$ cat config.mk
export PLATFORM = ihp-sg13g2
export DESIGN_NAME = wash_panel
export DESIGN_NICKNAME = d
export VERILOG_FILES = /design/src/rtl/wash_panel.sv
export SDC_FILE = /design/constraint.sdc
export NUM_CORES = 1
export LEC_CHECK = 0
export BUFFER_PORTS_ARGS = -buffer_cell sg13g2_buf_1
export CAP_MARGIN = 10
export CORE_AREA = 20 20 170 129
export DETAILED_ROUTE_END_ITERATION = 10
export DIE_AREA = 0 0 190 149
export GPL_ROUTABILITY_DRIVEN = 0
export GPL_TIMING_DRIVEN = 1
export PLACE_DENSITY = 0.91
export SLEW_MARGIN = 20
export SYNTH_ARGS = -nofsm -noshare
export SYNTH_HDL_FRONTEND = slang
export SYNTH_SLANG_ARGS = --single-unit
$ cat constraint.sdc
create_clock -name clk -period 1.8 [get_ports clk]
set_input_delay 0.36 -clock clk [delete_from_list [all_inputs] [get_ports clk]]
set_output_delay 0.36 -clock clk [all_outputs]
set_load 0.05 [all_outputs]
$ cat src/rtl/wash_panel.sv
// wash_panel: synchronizes and debounces the power switch and panel buttons, and
// tracks the wash cycle to gate start/alert pulses and freeze the mode selector.
module wash_panel #(
  parameter int DEB_CYCLES = 2_000_000
) (
  input  logic       clk,
  input  logic       rst,
  input  logic       sw_on,
  input  logic       btn_start,
  input  logic       btn_mode,
  input  logic       btn_alert,
  input  logic       nxt,
  output logic       on,
  output logic [1:0] mode,
  output logic       m_pos,
  output logic       u_pos,
  output logic       busy,
  output logic       done,
  output logic [3:0] mode_led
);
  localparam int CW = $clog2(DEB_CYCLES);
  typedef enum logic [1:0] {IDLE, RUN, DONE} state_t;
  state_t state_q, state_d;
  logic [3:0] raw, sync1_q, sync2_q, stable_q, stable_d, rise_q, rise_d, hit;
  logic [CW-1:0] cnt_q [4];
  logic [CW-1:0] cnt_d [4];
  logic [1:0] mode_q, mode_d;
  logic [3:0] mode_led_q, mode_led_d;
  logic m_pos_q, m_pos_d, u_pos_q, u_pos_d, busy_q, busy_d, done_q, done_d;
  logic start_p, mode_p, alert_p;
  assign raw = {btn_alert, btn_mode, btn_start, sw_on};
  assign on = stable_q[0];
  assign start_p = rise_q[1];
  assign mode_p = rise_q[2];
  assign alert_p = rise_q[3];
  assign mode = mode_q;
  assign mode_led = mode_led_q;
  assign m_pos = m_pos_q;
  assign u_pos = u_pos_q;
  assign busy = busy_q;
  assign done = done_q;
  // A level is accepted only after DEB_CYCLES consecutive mismatching samples.
  always_comb begin
    hit = '0;
    stable_d = stable_q;
    rise_d = '0;
    for (int i = 0; i < 4; i++) begin
      hit[i] = (sync2_q[i] != stable_q[i]) && (cnt_q[i] == CW'(DEB_CYCLES - 1));
      cnt_d[i] = (sync2_q[i] == stable_q[i] || hit[i]) ? '0 : cnt_q[i] + CW'(1);
      stable_d[i] = hit[i] ? sync2_q[i] : stable_q[i];
      rise_d[i] = hit[i] & sync2_q[i];
    end
  end
  always_comb begin
    state_d = state_q;
    mode_d = mode_q;
    m_pos_d = 1'b0;
    u_pos_d = 1'b0;
    case (state_q)
      IDLE: begin
        if (start_p && on) begin
          state_d = RUN;
          m_pos_d = 1'b1;
        end else if (mode_p) begin
          mode_d = mode_q + 2'd1;
        end
      end
      RUN: begin
        u_pos_d = on & alert_p;
        state_d = !on ? IDLE : (nxt ? DONE : RUN);
      end
      DONE: state_d = (!on || start_p || mode_p || alert_p) ? IDLE : DONE;
      default: state_d = IDLE;
    endcase
    mode_led_d = 4'b0001 << mode_d;
    busy_d = state_d == RUN;
    done_d = state_d == DONE;
  end
  always_ff @(posedge clk) begin
    if (rst) begin
      sync1_q <= '0;
      sync2_q <= '0;
      stable_q <= '0;
      rise_q <= '0;
      cnt_q <= '{default: '0};
      state_q <= IDLE;
      mode_q <= 2'b11;
      mode_led_q <= 4'b1000;
      m_pos_q <= 1'b0;
      u_pos_q <= 1'b0;
      busy_q <= 1'b0;
      done_q <= 1'b0;
    end else begin
      sync1_q <= raw;
      sync2_q <= sync1_q;
      stable_q <= stable_d;
      rise_q <= rise_d;
      cnt_q <= cnt_d;
      state_q <= state_d;
      mode_q <= mode_d;
      mode_led_q <= mode_led_d;
      m_pos_q <= m_pos_d;
      u_pos_q <= u_pos_d;
      busy_q <= busy_d;
      done_q <= done_d;
    end
  end
endmodule

==> results of run 1 <==
## synthesized netlist by cell type (2+ instances only)
| library cell | n |
|---|---|
| sg13g2_xnor2_1 | 28 |
| sg13g2_o21ai_1 | 15 |
| sg13g2_nor2_2 | 12 |
| sg13g2_or3_1 | 5 |
| sg13g2_nor3_1 | 16 |
| sg13g2_mux2_1 | 2 |
| sg13g2_nor3_2 | 2 |
| sg13g2_buf_1 | 13 |
| sg13g2_a221oi_1 | 2 |
| sg13g2_nor2b_1 | 13 |
| sg13g2_nor4_2 | 3 |
| sg13g2_inv_1 | 20 |
| sg13g2_nand3_1 | 37 |
| sg13g2_a22oi_1 | 8 |
| sg13g2_and2_1 | 14 |
| sg13g2_nand2_1 | 47 |
| sg13g2_nand3b_1 | 7 |
| sg13g2_nand2_2 | 2 |
| sg13g2_and3_1 | 5 |
| sg13g2_buf_8 | 9 |
| sg13g2_buf_4 | 4 |
| sg13g2_and4_1 | 10 |
| sg13g2_xor2_1 | 34 |
| sg13g2_or4_1 | 7 |
| sg13g2_or2_1 | 5 |
| sg13g2_a21oi_1 | 21 |
| sg13g2_nor4_1 | 12 |
| sg13g2_dfrbpq_1 | 109 |
| sg13g2_nor2_1 | 59 |
| sg13g2_buf_2 | 8 |
| sg13g2_nand4_1 | 21 |
| sg13g2_nand2b_1 | 11 |
## state kept, by name (all words and copies together), names as in the netlist
register / flops
cnt_q: 84
mode_led: 4
stable_q: 4
sync1_q: 4
sync2_q: 4
rise_q: 3
mode: 2
state_q: 2
m_pos: 1
u_pos: 1
## logic make-up (layout without fill, tap and decap cells)
kind of cell	Yosys count	in the layout	share of synthesized area
simple gates	290	290	0.272
flops	109	109	0.529
xor+xnor	62	62	0.0892
buf+inv	55	74	0.0586
compound gates	48	48	0.0466
mux	2	2	0.00360
other cells	1	109	0.000719
## final cells by class
type,count,area (sq um),share of cell area
clock buffers,17,749,0.0657
clock inverters,3,16.3,0.00143
inverters,20,109,0.00955
multi-input cells,402,4150,0.364
flip-flops and latches,109,5340,0.468
tie cells,109,791,0.0694
repair buffers,34,249,0.0218
## worst max-delay path by stage
stage / startpoint / to / depth (start not counted)
floorplan: cnt_q[22]$_SDFF_PP0_ / cnt_q[40]$_SDFF_PP0_ / 8
global placement: cnt_q[63]$_SDFF_PP0_ / cnt_q[82]$_SDFF_PP0_ / 6
detailed placement: cnt_q[63]$_SDFF_PP0_ / cnt_q[80]$_SDFF_PP0_ / 6
CTS: cnt_q[63]$_SDFF_PP0_ / cnt_q[80]$_SDFF_PP0_ / 6
global route: cnt_q[63]$_SDFF_PP0_ / cnt_q[80]$_SDFF_PP0_ / 6
finish: cnt_q[63]$_SDFF_PP0_ / cnt_q[80]$_SDFF_PP0_ / 6
## worst max-delay path, delay by kind of cell, from the launching register on
family        cells  cell delay [ps]
flops             1              230
buf+inv           1              170
simple gates      5             1050
## metrics by stage
stage	util	power, W	hold WS [ps]
6_report	0.719	0.00535	207
5_1_grt	0.719	0.00547	180
4_1_cts	0.719	0.00537	190
3_5_place_dp	0.671	0.00337	250
3_3_place_gp	0.671	0.00337	248
2_1_floorplan	-	0.00337	246
## metal layers
metal   part of all wire  vias to the layer above
Metal5                 0                        -
Metal3              0.42                      117
Metal1                 -                     2160
Metal2              0.55                     1788
Metal4             0.034                        0
## report_power, final
group	switching [W]	internal [W]	total, W
logic	0.0000503	0.0000148	0.0000651
registers	0.00000409	0.00328	0.00328
clock network	0.000662	0.00133	0.00200
total	0.000716	0.00463	0.00535
==> run metrics, run 1 <==
status complete, but fails checks; violated checks max-fanout violations; Final Hold Fails 0; total global routing overflow 0; Post-CTS Setup Inserts 0; most repeated library cell on the critical path sg13g2_nand4_1; amount of wire on Metal4 after detailed routing 489 um; reg-to-reg startpoint cnt_q[63]$_SDFF_PP0_; Distinct cells, synth 38; number of buffers inserted by port buffering 17; slowest stage cell, crit path sg13g2_nand4_1; number of warning messages in the yosys log 1; Non-Filler Cell Area, Final 0.0114 sq mm; capture point of the worst reg-to-reg path cnt_q[80]$_SDFF_PP0_; number of design rule violations left after detail routing 0; Post-Synthesis Cell Area 0.0101 sq mm; reg-to-reg slack, setup 220 ps; total leakage power 344 nW; VDD IR max 26.5 mV; starting density of the core 0.636; CTS H-tree depth 4; post-DR vias/cell 5.86; wire length of the first global-routing pass 23,700 um; highest achievable clock rate 633 MHz; setup repair after global routing missed its margin false; antenna violation net count after detailed routing 0; wire length reported by the detailed router 14,200 um; number of cells after detailed placement 674; number of antenna violations at the first check in global routing 0; GRT Resource Usage Total 0.0710; max-slew violations 0; top flip-flop cell by instance count after synthesis sg13g2_dfrbpq_1; worst setup path category reg -> reg; most used routing layer Metal2; average wire per standard cell 20.5 um; series of cell instances along the critical path nand4_1, nor2_2, nand4_1, nand2_1, buf_1, nor2_1; die area 0.0283 sq mm; Metal4 Resource Use GR 0.000649; hold path endpoint sync1_q[1]$_SDFF_PP0_; initial drt markers 175; Vias 4,065; fraction of final layout cells with drive strength greater than 1 0.0576; Critical Path RT 1980 ps; tapcells inserted 0; crit path DAT 1760 ps; class of the worst hold path in -> reg; nature of the critical path endpoint register; routing usage on Metal2 0.183; floorplan die width 190 um; max-fanout violation count 1; via count of the first global-routing pass 4,096; leading cell types in the layout, fill and taps excluded 109 x sg13g2_dfrbpq_1, 109 x sg13g2_tiehi, 59 x sg13g2_nor2_1; cell types occupying the most area after synthesis sg13g2_dfrbpq_1 53%, sg13g2_xor2_1 4.9%, sg13g2_nor2_1 4.2%; origin of the worst min-delay path btn_start; Detailed Place HPWL 10,500 um; Worst-Skew Late Latency 300 ps; delay of the slowest critical-path stage 360 ps; # resized after CTS 0; syn avg cell area 17.8 sq um; fin crit period 1580 ps; Post-layout nets 700; IO Count 18; area post-placement 0.0106 sq mm; length in cells of the worst reg-to-reg path 6; layout-stage area growth over the synthesis result 13.0%; Clock Sinks 109; cts bufs inserted 17; maximum fanout along the worst path 6; number of placement rows 28; clk_skew 3.84 ps; top cell type's share of synthesized area 0.529; Clk pin slew, worst setup/hold paths 30 ps; final setup margin 221 ps; number of standard cells in the final layout excluding fillers 694; worst rel slew slack 0.822; final antenna diode count 0; number of instances in the synthesized netlist 567; CTS root buf sg13g2_buf_8; worst slack, placed 258 ps; Setup-failing EPs final 0; hold_buf cts 0; placeable core area 0.0159 sq mm; flip-flop and latch count after synthesis 109; kind of start point of the critical path register; Setup Total Neg Slack 0 ps; height of the chip 149 um; maximum capacitance violations 0; DRT Pass-1 Iters 4; pin count of the biggest net entering global routing 17; Routed Metal2 length 7770 um; areal power density over the cells 469 mW/mm^2; Metal3 capacity usage during global routing 0.110; maximum buffer depth of the clock tree 2; final-layout fill cell count 662; share of synthesized area occupied by flip-flops and latches 0.529; Metal3 Wirelength 5940 um; worst hold stages 2; Slew @ Worst Pin 447 ps; TritonCTS clock tree built; final clock period utilization by the worst path 0.877; post-synthesis cell type with the largest combined area sg13g2_dfrbpq_1
Power figures use the tool's default switching activity.
==> run 2: changes to the inputs <==
--- a/config.mk
+++ b/config.mk
@@ -7,9 +7,9 @@
 export LEC_CHECK = 0
 export BUFFER_PORTS_ARGS = -buffer_cell sg13g2_buf_1
 export CAP_MARGIN = 10
-export CORE_AREA = 20 20 170 129
+export CORE_AREA = 20 20 127 172
 export DETAILED_ROUTE_END_ITERATION = 10
-export DIE_AREA = 0 0 190 149
+export DIE_AREA = 0 0 147 192
 export GPL_ROUTABILITY_DRIVEN = 0
 export GPL_TIMING_DRIVEN = 1
 export PLACE_DENSITY = 0.91
==> run 2 against run 1 <==
  * The flow still finishes with violations (max-fanout violations)
  * Final cell count grew 0.14%
  * Global-route usage increased by 0.25 points
  * Critical path type unchanged
  * Wire length is 2.0% higher
  * Fmax increased by 8.8%
  * Clock power hardly changed
  * Sequential share of layout area barely moved
  * Count of clock-buffer cells in the layout unchanged
==> run metrics, run 2 (synthesis results as in run 1) <==
Detailed Place HPWL 10,800 um; Final Hold Fails 0; part of the power in the clock network 0.374; number of design rule violations left after detail routing 0; amount of wire on Metal4 after detailed routing 739 um; Clk pin slew, worst setup/hold paths 30 ps; placeable core area 0.0157 sq mm; clk_skew 6.73 ps; antenna violation net count after detailed routing 0; total leakage power 331 nW; Setup Total Neg Slack 0 ps; tapcells inserted 0; nature of the critical path endpoint register; Metal3 Wirelength 5140 um; highest achievable clock rate 689 MHz; IO Count 18; logic gate share of total power 0.012; power spent charging and discharging nets 0.000721 W; leading cell types in the layout, fill and taps excluded 109 x sg13g2_dfrbpq_1, 109 x sg13g2_tiehi, 59 x sg13g2_nor2_1; areal power density over the cells 469 mW/mm^2; delay of the slowest critical-path stage 240 ps; fin crit period 1450 ps; Storage cell area 0.00534 sq mm; Post-layout nets 701; violated checks max-fanout violations; maximum buffer depth of the clock tree 2; post-layout util 0.726; Largest register FFs 84; number of placement rows 39; status complete, but fails checks; Vias 4,152; pin count of the biggest net entering global routing 17; slowest stage cell, crit path sg13g2_dfrbpq_1; layout-stage area growth over the synthesis result 13.1%; kind of start point of the critical path register; Routed Metal2 length 8600 um; CTS H-tree depth 4; largest reg by FF count cnt_q; final antenna diode count 0; crit path DAT 1620 ps; post-DR vias/cell 5.97; final-layout fill cell count 658; Clock Sinks 109; final clock period utilization by the worst path 0.806; max-fanout violation count 1; switching portion of total power 0.135; setup repair after global routing missed its margin false; CP top delay family simple AND/OR/NAND/NOR gates; average wire per standard cell 20.8 um; design internal power 0.00463 W; TritonCTS clock tree built; DRT Pass-1 Iters 4; wire length reported by the detailed router 14,500 um; GRT Resource Usage Total 0.0735; wire length of the first global-routing pass 24,100 um; multi-input gate area in the final layout 0.00415 sq mm; total global routing overflow 0; Slew @ Worst Pin 369 ps; hold_buf cts 0; Critical Path RT 1970 ps; die area 0.0282 sq mm; # resized after CTS 0; cts bufs inserted 17; via count of the first global-routing pass 4,028; max-slew violations 0; number of antenna violations at the first check in global routing 0; number of buffers inserted by port buffering 17; starting density of the core 0.642; initial drt markers 242; Critical path buffers and inverters 1; Setup-failing EPs final 0; class of the worst hold path in -> reg; Post-CTS Setup Inserts 0; worst rel slew slack 0.853; CTS root buf sg13g2_buf_8; maximum capacitance violations 0; series of cell instances along the critical path and4_1, and4_2, nand4_1, nand2b_2, buf_1, a21oi_1; height of the chip 192 um; VDD IR max 10.1 mV; worst setup path category reg -> reg; final hold slack 211 ps; maximum fanout along the worst path 8; Reg power frac 0.614; fraction of final layout cells with drive strength greater than 1 0.0561; Worst-Skew Late Latency 300 ps; floorplan die width 147 um
run 2: cell count changes in the layout (fill, tap and decap cells not counted), sizes merged:
cell | before | now
buf | 51 | 52
run 2: metrics by stage:
| stage | std cells | setup slack (ps) | cell area (sq um) | power, W |
|---|---|---|---|---|
| after floorplan | 675 | 567 | 10900 | 0.00337 |
| after global placement | 675 | 468 | 10600 | 0.00337 |
| after detailed placement | 675 | 394 | 10600 | 0.00337 |
| after CTS | 695 | 356 | 11400 | 0.00538 |
| after global routing | 695 | 213 | 11400 | 0.00548 |
| final | 695 | 349 | 11400 | 0.00535 |
run 2: final timing paths:
| kind | startpoint | to | slack, ps | cells after the start |
|---|---|---|---|---|
| max | cnt_q[0]$_SDFF_PP0_ | cnt_q[20]$_SDFF_PP0_ | 350 | 6 |
| min | btn_start | sync1_q[1]$_SDFF_PP0_ | 210 | 2 |
| max reg2reg | cnt_q[0]$_SDFF_PP0_ | cnt_q[20]$_SDFF_PP0_ | 350 | 6 |
| min reg2reg | sync1_q[2]$_SDFF_PP0_ | sync2_q[2]$_SDFF_PP0_ | 260 | 1 |
run 2: cell type report:
type | count | share of cell area
tie | 109 | 0.0693
sequential | 109 | 0.468
clock buffer | 17 | 0.0657
inverter | 20 | 0.00954
clock inverter | 3 | 0.00143
multi-input combinational | 402 | 0.364
timing repair buffer | 35 | 0.0223
run 2: metal layers:
metal | vias up | GRT usage | part of all wire
Metal5 | - | 0 | 0.000069
Metal4 | 2 | 0.00198 | 0.051
Metal3 | 159 | 0.0931 | 0.35
Metal2 | 1827 | 0.215 | 0.59
Metal1 | 2164 | - | -
run 2: power by group through the flow:
stage          Combinational [W]  Sequential, W  Clock [W]
6_report               0.0000641        0.00328    0.00200
3_5_place_dp           0.0000587        0.00331          0
4_1_cts                0.0000592        0.00328    0.00204
2_1_floorplan          0.0000533        0.00331          0
3_3_place_gp           0.0000574        0.00331          0
5_1_grt                0.0000738        0.00328    0.00212
